===== src/rtl/core_pkg.sv =====
// Shared core definitions: register-file size and register address type.
package core_pkg;

  localparam int unsigned NREG = 32;

  typedef logic [4:0] reg_addr_t;

  localparam reg_addr_t X0 = 5'd0;

endpackage


===== src/rtl/gpr_scoreboard_if.sv =====
// Decode/Writeback handshake between the decode unit and the register scoreboard.
interface gpr_scoreboard_if;
  import core_pkg::*;

  logic      D_valid;
  reg_addr_t D_rs1_addr;
  reg_addr_t D_rs2_addr;
  logic      D_rs1_used;
  logic      D_rs2_used;
  reg_addr_t D_rd_addr;
  logic      D_rd_wen;
  logic      D_long;
  logic      E_flush;
  reg_addr_t W_rd_addr;
  logic      W_gpr_wen;
  logic      W_long;
  logic      D_stall;

  modport master (
    output D_valid, D_rs1_addr, D_rs2_addr, D_rs1_used, D_rs2_used,
    output D_rd_addr, D_rd_wen, D_long, E_flush,
    output W_rd_addr, W_gpr_wen, W_long,
    input  D_stall
  );

  modport slave (
    input  D_valid, D_rs1_addr, D_rs2_addr, D_rs1_used, D_rs2_used,
    input  D_rd_addr, D_rd_wen, D_long, E_flush,
    input  W_rd_addr, W_gpr_wen, W_long,
    output D_stall
  );

endinterface


===== src/rtl/sat_counter.sv =====
// Saturating up-counter; holds at all-ones once reached.
module sat_counter #(
  parameter int unsigned WIDTH = 16
) (
  input  logic             clk,
  input  logic             reset,
  input  logic             inc,
  output logic [WIDTH-1:0] count
);

  always_ff @(posedge clk or negedge reset) begin
    if (!reset) begin
      count <= '0;
    end else if (inc && !(&count)) begin
      count <= count + WIDTH'(1);
    end
  end

endmodule


===== src/rtl/gpr_scoreboard.sv =====
// GPR scoreboard: tracks pending long-latency writes and stalls Decode on
// RAW/WAW hazards or when the long-op budget is exhausted.
module gpr_scoreboard #(
  parameter  int unsigned NREG    = core_pkg::NREG,
  parameter  int unsigned MAX_OUT = 4,
  parameter  int unsigned CNT_W   = 16,
  localparam int unsigned OUT_W   = $clog2(MAX_OUT + 1)
) (
  input  logic                 clk,
  input  logic                 reset,
  gpr_scoreboard_if.slave      sb,
  output logic [NREG-1:0]      busy,
  output logic [OUT_W-1:0]     outstanding,
  output logic [CNT_W-1:0]     stall_cnt,
  output logic                 err
);
  import core_pkg::*;

  logic raw1, raw2, waw, full, stall, issue;
  logic set, clr_req, clr_hit, same, inc, dec;
  logic [NREG-1:0]  busy_d;
  logic [OUT_W-1:0] out_d;

  // Hazard detection and issue qualification
  always_comb begin
    raw1    = sb.D_rs1_used & busy[sb.D_rs1_addr];
    raw2    = sb.D_rs2_used & busy[sb.D_rs2_addr];
    waw     = sb.D_rd_wen & busy[sb.D_rd_addr];
    full    = sb.D_long & sb.D_rd_wen & (outstanding == OUT_W'(MAX_OUT));
    stall   = sb.D_valid & ~sb.E_flush & (raw1 | raw2 | waw | full);
    issue   = sb.D_valid & ~sb.E_flush & ~stall;
    set     = issue & sb.D_long & sb.D_rd_wen & (sb.D_rd_addr != X0);
    clr_req = sb.W_gpr_wen & sb.W_long & (sb.W_rd_addr != X0);
    clr_hit = clr_req & busy[sb.W_rd_addr];
    same    = set & clr_req & (sb.W_rd_addr == sb.D_rd_addr);
    inc     = set & ~same;
    dec     = clr_hit & ~same;
  end

  assign sb.D_stall = stall;

  // Next busy vector and outstanding count; a set overrides a same-register clear
  always_comb begin
    busy_d = busy;
    out_d  = outstanding;
    if (clr_hit) busy_d[sb.W_rd_addr] = 1'b0;
    if (set)     busy_d[sb.D_rd_addr] = 1'b1;
    busy_d[0] = 1'b0;
    case ({inc, dec})
      2'b10:   out_d = outstanding + OUT_W'(1);
      2'b01:   out_d = outstanding - OUT_W'(1);
      default: out_d = outstanding;
    endcase
  end

  always_ff @(posedge clk or negedge reset) begin
    if (!reset) begin
      busy        <= '0;
      outstanding <= '0;
      err         <= 1'b0;
    end else begin
      busy        <= busy_d;
      outstanding <= out_d;
      err         <= err | (clr_req & ~busy[sb.W_rd_addr]);
    end
  end

  sat_counter #(.WIDTH(CNT_W)) u_stall_cnt (
    .clk   (clk),
    .reset (reset),
    .inc   (stall),
    .count (stall_cnt)
  );

endmodule

===== src/flat_wrapper.sv =====
// flat-port wrapper written by rule: the top's interface ports become plain ports
module gpr_scoreboard_flat import core_pkg::*;
#(
  parameter  int unsigned NREG    = core_pkg::NREG,
  parameter  int unsigned MAX_OUT = 4,
  parameter  int unsigned CNT_W   = 16,
  localparam int unsigned OUT_W   = $clog2(MAX_OUT + 1)
)
  (clk, reset, busy, outstanding, stall_cnt, err, sb_D_valid, sb_D_rs1_addr, sb_D_rs2_addr, sb_D_rs1_used, sb_D_rs2_used, sb_D_rd_addr, sb_D_rd_wen, sb_D_long, sb_E_flush, sb_W_rd_addr, sb_W_gpr_wen, sb_W_long, sb_D_stall);
  gpr_scoreboard_if sb_i ();
  input  logic clk;
  input  logic reset;
  output logic [NREG-1:0] busy;
  output logic [OUT_W-1:0] outstanding;
  output logic [CNT_W-1:0] stall_cnt;
  output logic err;
  input wire logic [$bits(sb_i.D_valid)-1:0] sb_D_valid;
  input wire logic [$bits(sb_i.D_rs1_addr)-1:0] sb_D_rs1_addr;
  input wire logic [$bits(sb_i.D_rs2_addr)-1:0] sb_D_rs2_addr;
  input wire logic [$bits(sb_i.D_rs1_used)-1:0] sb_D_rs1_used;
  input wire logic [$bits(sb_i.D_rs2_used)-1:0] sb_D_rs2_used;
  input wire logic [$bits(sb_i.D_rd_addr)-1:0] sb_D_rd_addr;
  input wire logic [$bits(sb_i.D_rd_wen)-1:0] sb_D_rd_wen;
  input wire logic [$bits(sb_i.D_long)-1:0] sb_D_long;
  input wire logic [$bits(sb_i.E_flush)-1:0] sb_E_flush;
  input wire logic [$bits(sb_i.W_rd_addr)-1:0] sb_W_rd_addr;
  input wire logic [$bits(sb_i.W_gpr_wen)-1:0] sb_W_gpr_wen;
  input wire logic [$bits(sb_i.W_long)-1:0] sb_W_long;
  output wire logic [$bits(sb_i.D_stall)-1:0] sb_D_stall;
  assign sb_i.D_valid = sb_D_valid;
  assign sb_i.D_rs1_addr = sb_D_rs1_addr;
  assign sb_i.D_rs2_addr = sb_D_rs2_addr;
  assign sb_i.D_rs1_used = sb_D_rs1_used;
  assign sb_i.D_rs2_used = sb_D_rs2_used;
  assign sb_i.D_rd_addr = sb_D_rd_addr;
  assign sb_i.D_rd_wen = sb_D_rd_wen;
  assign sb_i.D_long = sb_D_long;
  assign sb_i.E_flush = sb_E_flush;
  assign sb_i.W_rd_addr = sb_W_rd_addr;
  assign sb_i.W_gpr_wen = sb_W_gpr_wen;
  assign sb_i.W_long = sb_W_long;
  assign sb_D_stall = sb_i.D_stall;
  gpr_scoreboard #(.NREG(NREG), .MAX_OUT(MAX_OUT), .CNT_W(CNT_W)) u_core (.clk(clk), .reset(reset), .sb(sb_i), .busy(busy), .outstanding(outstanding), .stall_cnt(stall_cnt), .err(err));
endmodule

===== config.mk =====
export PLATFORM = ihp-sg13g2
export DESIGN_NAME = gpr_scoreboard_flat
export DESIGN_NICKNAME = d
export VERILOG_FILES = /design/src/rtl/core_pkg.sv /design/src/rtl/gpr_scoreboard_if.sv /design/src/rtl/sat_counter.sv /design/src/rtl/gpr_scoreboard.sv /design/src/flat_wrapper.sv
export SDC_FILE = /design/constraint.sdc
export NUM_CORES = 1
export LEC_CHECK = 0
export BUFFER_PORTS_ARGS = -buffer_cell sg13g2_buf_4
export CELL_PAD_IN_SITES_DETAIL_PLACEMENT = 0
export CELL_PAD_IN_SITES_GLOBAL_PLACEMENT = 2
export CORE_MARGIN = 18
export CORE_UTILIZATION = 32
export CTS_CLUSTER_DIAMETER = 80
export DETAILED_ROUTE_END_ITERATION = 8
export MAX_ROUTING_LAYER = Metal4
export PLACE_DENSITY_LB_ADDON = 0.1
export SETUP_SLACK_MARGIN = 0.5
export SYNTH_ARGS = -nofsm -noshare
export SYNTH_HDL_FRONTEND = slang
export SYNTH_SLANG_ARGS = --single-unit

===== constraint.sdc =====
create_clock -name clk -period 1.6 [get_ports clk]
set_input_delay 0.08 -clock clk [delete_from_list [all_inputs] [get_ports clk]]
set_output_delay 0.08 -clock clk [all_outputs]
set_load 0.03 [all_outputs]

==> impl_metrics.csv, run 1 <==
group,metric,value,unit
finish,multi_input_area,3840,um2
floorplan,std_cell_rows,38,
detailed_routing,drtAntennaViolNets,0,
synth,synth.top_cell.area_share,36.5,%
critical_path,cp_max_fo,5,
global_route,grt_overflow,0,
pwr,leakagePower,0.789,uW
detailed_routing,via_count,3782,
timing,fin_ws,-71.6,ps
floorplan,fp.dieArea,33200,um2
job,maxCapViolCount,0,
placement,place_area,8590,um2
synth,synthTopCellsByArea,"dfrbpq_1, o21ai_1, mux2_1",
finish,mostFrequentLayoutCells,"buf_4, buf_1, o21ai_1",
synth,syn_avg_cell_area,16.7,um2
timing,max_freq,598,MHz
detailed_routing,drcViolationCount,0,
global_route,grt_usage,11.4,%
finish,layout_commonest_cell,"buf_4",
finish,syn2layout_area_growth,36.3,%
finish,fin_area,9330,um2
clock_tree,ctsHtreeMaxLevel,3,
clock_tree,tritoncts,"done",
floorplan,initial_core_util,32.6,%
clock_tree,clk_pin_slew,30,ps
timing,maxSlewHeadroom,89.6,%
placement,numPortBuffers,81,
floorplan,die_y,182,um
clock_tree,cts_buffers,9,
detailed_routing,wl_per_cell,34.0,um
critical_path,rrSetupSlack,-70,ps
critical_path,rr_worst_depth,11,
finish,n_antenna_cell,0,
timing,skew,4.61,ps
synth,synth_nets,440,
synth,yosysTopAreaCell,"dfrbpq_1",
finish,final_util,44.5,%
detailed_routing,first_iter_violations,283,
synth,yosys_register_bits,51,
status,violations,"negative setup slack",
floorplan,die_x,182,um
critical_path,critPathArrivalTime,1730,ps
detailed_routing,dr.pass1.iters,4,
clock_tree,clock_sinks,51,
critical_path,timing.rr.end,"u_core.u_stall_cnt.count[4]",
critical_path,critPathKind,"flop to flop",
status,status,"finished with violations",
detailed_routing,totalWireLength,20.3,mm
finish,regArea,2550,um2
timing,tightestPinTransition,260,ps
critical_path,start_kind,"flop",
synth,syn-cell-area,6840,um2
synth,yosysSeqAreaShare,36.5,%
timing,post-route-min-period,1670,ps
timing,hold_violations,0,
critical_path,required,1660,ps
pwr,p_per_area,403,nW/um2
clock_tree,clock_latency,180,ps
global_route,grt_pass1_wl,30.2,mm
timing,drv_fanout,0,
floorplan,taps,0,
floorplan,ios,83,
timing,finalSetupViolCount,15,
clock_tree,cts_root_buf,"buf_8",
timing,min_period_over_period,104,%
critical_path,r2r-start,"u_core.busy[8]",
worst_hold_path,hold_class,"input port to asynchronous set/reset pin",
finish,nNetsFinal,623,
global_route,grt_antenna_before_repair,0,
synth,synthCells,410,
placement,place.gp.congestion,0.606,
finish,fillers,1311,
floorplan,core,21000,um2
synth,synthDistinctLibCells,36,
detailed_routing,viasPerCell,6.32,
global_route,grt_max_degree,9,
timing,rsz0062_at_grt,"true",
critical_path,cp-end-kind,"flop",
global_route,grt_pass1_vias,4014,
finish,drive_gt1_share,31.6,%
timing,finalMaxSlewViolations,0,
clock_tree,ctsHoldBuffers,0,
pwr,irDropWorstVdd,5.44,mV
synth,yosysWarnings,1,
clock_tree,clockBufferDepth,2,
placement,place_hpwl,16.1,mm
[worst max-delay path by stage]
stage                    start                          end  slack, ps
2_1_floorplan  u_core.busy[27]        u_core.outstanding[2]         70
3_3_place_gp   sb_D_rd_addr[0]        u_core.outstanding[2]       -180
3_5_place_dp   sb_D_rd_addr[0]        u_core.outstanding[2]       -190
4_1_cts         u_core.busy[8]        u_core.outstanding[2]        -70
5_1_grt         u_core.busy[8]        u_core.outstanding[2]       -180
6_report        u_core.busy[8]  u_core.u_stall_cnt.count[4]        -70
[logic make-up after synthesis]
kind of cell	synth area share, %
xor gates and xnor gates	4.46
DFF	36.5
buffers and inverters	8.09
and+or+nand+nor	20.6
muxes	17.1
other	0.106
AOI/OAI and AO/OA	13.1
[sequential cells by signal (all words and copies together), names as in the netlist]
name	cells
u_core.busy	31
u_core.u_stall_cnt.count	16
u_core.outstanding	3
u_core.err	1
[metrics by stage]
stage	setup TNS, ps	cells	total power, uW	hold slack [ps]	worst slack (ps)
after floorplan	0	410	2550	177	69.5
after global placement	-3190	557	2950	277	-182
after detailed placement	-4280	557	2950	281	-193
after CTS	-178	586	3760	110	-67.7
after global routing	-3890	598	3910	110	-175
final	-479	598	3760	121	-71.6
[where the power goes]
| part | switching (uW) | total (uW) | internal [uW] |
|---|---|---|---|
| Clock | 336 | 775 | 438 |
| Sequential | 111 | 2050 | 1940 |
| Combinational | 461 | 939 | 478 |
[area by class of cell]
cell class | instances | area share, %
clock inverters | 5 | 0.292
tie cells | 1 | 0.0778
multi-input cells | 309 | 41.2
repair buffers | 210 | 27.9
flip-flops and latches | 51 | 27.4
clock buffers | 11 | 2.43
inverters | 11 | 0.778
[Yosys cell counts, drive strengths merged]
cell type	n
or4	1
a22oi	5
a21o	3
a21oi	13
a221oi	4
and2	6
and3	4
and4	4
nand3	25
inv	11
buf	38
nor3	8
mux4	15
mux2	33
nor2	9
xnor2	13
o21ai	69
xor2	8
or3	3
dfrbpq	51
or2	3
nor2b	18
nor4	2
nand2	21
tielo	1
nand2b	15
nand4	17
nand3b	10
[routing by layer]
layer   vias to the layer above  routed length, um  GRT usage, %
Metal1                     1915                  -             -
Metal2                     1764              10400          20.3
Metal3                      103               9040          13.1
Metal4                        0                869         0.461
Metal5                        -                  0             -
[worst max-delay path, cell delays in order (launching register included)]
cell      delay (ps)
dfrbpq_2         210
buf_8             80
mux4_1           170
mux2_1           140
a221oi_1          90
nand2b_2         190
a21o_2           210
buf_4             90
buf_8             70
buf_16            70
nor3_2           100
xor2_1           120
[timing repair]
action | CTS | global route
pin swaps | 18 | 17
setup buffers | 13 | 12
gates resized for setup | 22 | 20
setup endpoints to repair | 52 | 52
Note: power is estimated with default switching activity, not from simulation.
==> inputs of run 2 (changes only) <==
--- a/config.mk
+++ b/config.mk
@@ -8,7 +8,7 @@
 export BUFFER_PORTS_ARGS = -buffer_cell sg13g2_buf_4
 export CELL_PAD_IN_SITES_DETAIL_PLACEMENT = 0
 export CELL_PAD_IN_SITES_GLOBAL_PLACEMENT = 2
-export CORE_MARGIN = 18
+export CORE_MARGIN = 20
 export CORE_UTILIZATION = 32
 export CTS_CLUSTER_DIAMETER = 80
 export DETAILED_ROUTE_END_ITERATION = 8
==> impl_metrics.csv, run 2 (synthesized netlist as in run 1, its figures left out) <==
group,metric,value,unit
detailed_routing,via_count,3691,
critical_path,critPathArrivalTime,1790,ps
detailed_routing,dr.pass1.iters,4,
finish,reg_top3,"u_core.busy (31), u_core.u_stall_cnt.count (16), u_core.outstanding (3)",
critical_path,start_kind,"flop",
floorplan,fp.dieArea,34700,um2
critical_path,path_delay_family,"simple AND/OR/NAND/NOR gates",
floorplan,ios,83,
clock_tree,clockBufferDepth,2,
finish,fin_area,8970,um2
worst_hold_path,hold_class,"input port to asynchronous set/reset pin",
global_route,grt_pass1_wl,29.3,mm
status,status,"finished with violations",
pwr,p_per_area,415,nW/um2
placement,dp_cells,553,
placement,place.gp.congestion,0.606,
timing,tightestPinTransition,243,ps
critical_path,timing.rr.end,"u_core.outstanding[2]",
timing,fin_tns_setup,-1620,ps
timing,min_period_over_period,109,%
floorplan,die_y,186,um
placement,place_area,8520,um2
timing,skew,3.59,ps
critical_path,cp_max_fo,5,
global_route,grt_overflow,0,
pwr,p_sw_share,24.2,%
detailed_routing,first_iter_violations,188,
detailed_routing,totalWireLength,19.8,mm
clock_tree,tritoncts,"done",
finish,layout_commonest_cell,"buf_4",
timing,finalSetupViolCount,36,
floorplan,core,20400,um2
clock_tree,clk_pin_slew,30,ps
critical_path,cp-end-kind,"flop",
clock_tree,clock_sinks,51,
placement,place_hpwl,16.2,mm
critical_path,critical_path_buf_inv_count,3,
pwr,pwr-share-seq,55.5,%
timing,rsz0062_at_grt,"true",
pwr,leakagePower,0.767,uW
detailed_routing,viasPerCell,6.37,
finish,drive_gt1_share,29.9,%
pwr,p_int,2820,uW
critical_path,cp_slowest_cell,"dfrbpq_2",
timing,hold_violations,0,
critical_path,required,1650,ps
global_route,grt_pass1_vias,3839,
global_route,grt_usage,10.7,%
pwr,p_switching,899,uW
pwr,irDropWorstVdd,4.42,mV
status,violations,"negative setup slack",
global_route,grt_max_degree,9,
detailed_routing,drtAntennaViolNets,0,
clock_tree,ctsHtreeMaxLevel,3,
pwr,total_power,3720,uW
timing,finalMaxSlewViolations,0,
clock_tree,cts_root_buf,"buf_8",
critical_path,r2r-start,"u_core.busy[11]",
timing,post-route-min-period,1740,ps
finish,mostFrequentLayoutCells,"buf_4, buf_1, o21ai_1",
finish,stdcell_count,579,
placement,numPortBuffers,81,
critical_path,path_cells,"mux4_1, nand3b_1, nand4_1, or4_1, a22oi_1, buf_1, buf_1, nand4_1, buf_2, mux2_1, xor2_1",
finish,largest_reg_flops,31,
pwr,power.share.clock,20.8,%
finish,fillers,1299,
finish,syn2layout_area_growth,31.1,%
critical_path,critPathKind,"flop to flop",
timing,fin_ws,-143,ps
critical_path,rrSetupSlack,-140,ps
critical_path,critPathMaxStageDelay,210,ps
timing,maxSlewHeadroom,90.3,%
finish,final_util,43.9,%
floorplan,initial_core_util,33.5,%
floorplan,std_cell_rows,37,
floorplan,die_x,186,um
timing,max_freq,574,MHz
clock_tree,cts_buffers,9,
finish,nNetsFinal,604,
global_route,grt_antenna_before_repair,0,
clock_tree,ctsHoldBuffers,0,
clock_tree,clock_latency,180,ps
detailed_routing,wl_per_cell,34.2,um
critical_path,rr_worst_depth,11,
pwr,pwr-share-comb,23.7,%
floorplan,taps,0,
finish,n_antenna_cell,0,
timing,drv_fanout,0,
job,maxCapViolCount,0,
detailed_routing,drcViolationCount,0,
finish,largest-register,"u_core.busy",
-- run 2: timing repair --
action                                 CTS  global route
endpoints found under the hold margin    0             0
setup endpoints to repair               52            52
setup buffers                            7             3
pin swaps                               11            11
resized for setup                        5            18
-- run 2: final cells by class --
type	count	area, um2	area share, %
timing repair buffer	191	2260	25.2
sequential	51	2550	28.4
multi-input combinational	309	3820	42.6
clock buffer	11	227	2.53
inverter	11	72.6	0.809
tie	1	7.26	0.0809
clock inverter	5	27.2	0.303
-- run 2: metal layers --
metal   track usage [%]  vias to the layer above  wire [um]
Metal5                -                        -          0
Metal4                0                        0        736
Metal2             19.4                     1726      10200
Metal1                -                     1878          -
Metal3             12.1                       87       8920
-- run 2: power groups by stage --
stage	clock network, uW	registers (uW)	logic [uW]
final	773	2060	882
after global routing	844	2080	950
after CTS	792	2060	876
after global placement	0	2080	866
after floorplan	0	2180	375
after detailed placement	0	2080	861
-- run 2: metrics by stage --
| stage | hold WS [ps] | setup slack (ps) |
|---|---|---|
| after floorplan | 177 | 69.5 |
| after global routing | 108 | -243 |
| final | 117 | -143 |
| after global placement | 275 | -148 |
| after CTS | 105 | -132 |
| after detailed placement | 281 | -163 |
-- run 2: worst max-delay path by stage --
stage	start	end	slack (ps)	cells after the start
3_5_place_dp	sb_D_rd_addr[0]	u_core.busy[11]	-160	11
2_1_floorplan	u_core.busy[27]	u_core.outstanding[2]	70	8
6_report	u_core.busy[11]	u_core.outstanding[2]	-140	11
3_3_place_gp	sb_D_rd_addr[0]	u_core.u_stall_cnt.count[2]	-150	10
5_1_grt	u_core.busy[4]	u_core.busy[11]	-240	12
4_1_cts	u_core.busy[10]	u_core.busy[11]	-130	10
==> inputs of run 3 (changes only) <==
--- a/config.mk
+++ b/config.mk
@@ -14,6 +14,7 @@
 export DETAILED_ROUTE_END_ITERATION = 8
 export MAX_ROUTING_LAYER = Metal4
 export PLACE_DENSITY_LB_ADDON = 0.1
+export REMOVE_ABC_BUFFERS = 1
 export SETUP_SLACK_MARGIN = 0.5
 export SYNTH_ARGS = -nofsm -noshare
 export SYNTH_HDL_FRONTEND = slang
==> constraint.sdc (replaced) <==
create_clock -name clk -period 2.25 [get_ports clk]
set_input_delay 0.1125 -clock clk [delete_from_list [all_inputs] [get_ports clk]]
set_output_delay 0.1125 -clock clk [all_outputs]
set_load 0.03 [all_outputs]
==> impl_metrics.csv, run 3 (synthesized netlist as in run 1, its figures left out) <==
group,metric,value,unit
timing,hold_violations,0,
finish,n_antenna_cell,0,
timing,fin_tns_setup,0,ps
timing,rsz0062_at_grt,"true",
clock_tree,clock_sinks,51,
global_route,grt_max_degree,9,
global_route,busiest_layer,"Metal2",
critical_path,cp_slowest_cell,"or3_2",
critical_path,critPathArrivalTime,1730,ps
worst_hold_path,hold_class,"input port to asynchronous set/reset pin",
pwr,p_int,1960,uW
global_route,grt_use_metal4,0.0653,%
timing,drv_fanout,0,
placement,numPortBuffers,81,
floorplan,fp.dieArea,34700,um2
detailed_routing,first_iter_violations,189,
timing,finalSetupViolCount,0,
clock_tree,clk_pin_slew,30,ps
floorplan,die_y,186,um
global_route,grt_pass1_wl,28.2,mm
clock_tree,clockBufferDepth,2,
timing,finalMaxSlewViolations,0,
critical_path,critPathKind,"flop to flop",
timing,min_period_over_period,75.3,%
clock_tree,ctsHtreeMaxLevel,3,
critical_path,start_kind,"flop",
detailed_routing,viasPerCell,6.84,
placement,place.gp.congestion,0.639,
placement,place_hpwl,15.0,mm
detailed_routing,dr.pass1.iters,4,
pwr,p_sw_share,24.2,%
pwr,pwr-share-comb,22.0,%
global_route,use_metal3,11.5,%
finish,nNetsFinal,553,
placement,post-place-ws,324,ps
detailed_routing,drtAntennaViolNets,0,
finish,layout_commonest_cell,"buf_4",
pwr,p_per_area,310,nW/um2
pwr,leakagePower,0.804,uW
finish,largest-register,"u_core.busy",
floorplan,taps,0,
timing,fin_ws,556,ps
pwr,irDropWorstVdd,4.10,mV
detailed_routing,wl_per_cell,36.4,um
pwr,p_switching,625,uW
global_route,grt_pass1_vias,3623,
clock_tree,cts_root_buf,"buf_8",
global_route,grt_antenna_before_repair,0,
timing,tightestPinTransition,270,ps
clock_tree,clock_latency,180,ps
finish,largest_reg_flops,31,
status,status,"complete, no violations",
clock_tree,cts_buffers,9,
critical_path,cp-end-kind,"flop",
global_route,grt_usage,10.3,%
detailed_routing,via_count,3599,
critical_path,critPathMaxStageDelay,290,ps
timing,skew,4.33,ps
critical_path,required,2290,ps
critical_path,cp_max_fo,8,
detailed_routing,drcViolationCount,0,
floorplan,core,20400,um2
timing,maxSlewHeadroom,89.2,%
detailed_routing,totalWireLength,19.2,mm
pwr,pwr-share-seq,57.0,%
finish,drive_gt1_share,26.2,%
floorplan,die_x,186,um
finish,syn2layout_area_growth,21.9,%
finish,reg_top3,"u_core.busy (31), u_core.u_stall_cnt.count (16), u_core.outstanding (3)",
finish,mostFrequentLayoutCells,"buf_4, o21ai_1, buf_1",
global_route,metal2_usage,18.9,%
floorplan,initial_core_util,33.5,%
floorplan,std_cell_rows,37,
floorplan,ios,83,
job,maxCapViolCount,0,
pwr,power.share.clock,21.0,%
timing,max_freq,590,MHz
timing,post-route-min-period,1690,ps
clock_tree,ctsHoldBuffers,0,
critical_path,path_cells,"mux4_1, nand2b_1, nand4_1, or4_1, a22oi_1, buf_2, nand3_1, or3_2, o21ai_1",
global_route,grt_overflow,0,
clock_tree,tritoncts,"done",
[run 3: changes by cell type in the layout (fill, tap and decap cells not counted), moves of 2 or more]
cell	change
nor3_2	-3
nor2_2	-2
buf_4	-4
buf_8	-9
buf_2	-11
nor2_1	+2
or3_1	-2
dfrbpq_1	+5
nor3_1	+3
buf_1	-29
dfrbpq_2	-5
or3_2	+2
[run 3: worst max-delay path: cells and delay by family (launching register included)]
kind | cells | cell delay [ps]
multiplexers | 1 | 200
AND/OR/NAND/NOR | 5 | 820
AO/OA/AOI/OAI | 2 | 210
buffers and inverters | 1 | 120
flip-flops | 1 | 210
[run 3: routing by layer]
metal / routed length (um) / vias up
Metal1: - / 1772
Metal2: 10000 / 1744
Metal3: 8520 / 83
Metal4: 598 / 0
Metal5: 0 / -
[run 3: final cells by class]
class	instances	area, um2
Fill cell	1291	12100
Tie cell	1	7.26
Clock inverter	5	27.2
Timing Repair Buffer	140	1700
Inverter	11	65.3
Multi-Input combinational cell	309	3790
Clock buffer	9	212
Sequential cell	51	2540
[run 3: repair_timing]
item / in CTS / in global routing
pin swaps: 4 / 8
setup endpoints to repair: 32 / 38
resized for setup: 19 / 14
setup buffers: 3 / 23
[run 3: metrics by stage]
step,std cells,instance area (um2),total power [uW],util [%],hold WS (ps)
floorplan,372,6350,1740,-,210
detailed placement,486,7770,2030,38.1,282
global placement,486,7770,2030,38.1,277
global route,526,8340,2690,40.9,149
CTS,503,8070,2580,39.6,156
finish,526,8340,2580,40.9,154
[run 3: path summary, 6_finish.rpt]
kind	from	endpoint	slack, ps	cells past startpoint
worst min-delay path	reset	u_core.busy[11]	150	1
worst max register to register	u_core.busy[26]	u_core.busy[15]	560	9
min in group clk	sb_D_rd_addr[3]	u_core.busy[14]	230	3
max in group asynchronous	reset	u_core.busy[4]	1400	4
worst max-delay path	u_core.busy[26]	u_core.busy[15]	560	9
worst min register to register	u_core.u_stall_cnt.count[4]	u_core.u_stall_cnt.count[4]	290	1
[run 3: power by group through the flow]
stage                     sequential (uW)  clock (uW)  combinational (uW)
after detailed placement             1480           0                 549
after CTS                            1480         555                 554
after global placement               1480           0                 551
final                                1470         543                 569
after global routing                 1490         592                 612
after floorplan                      1540           0                 204
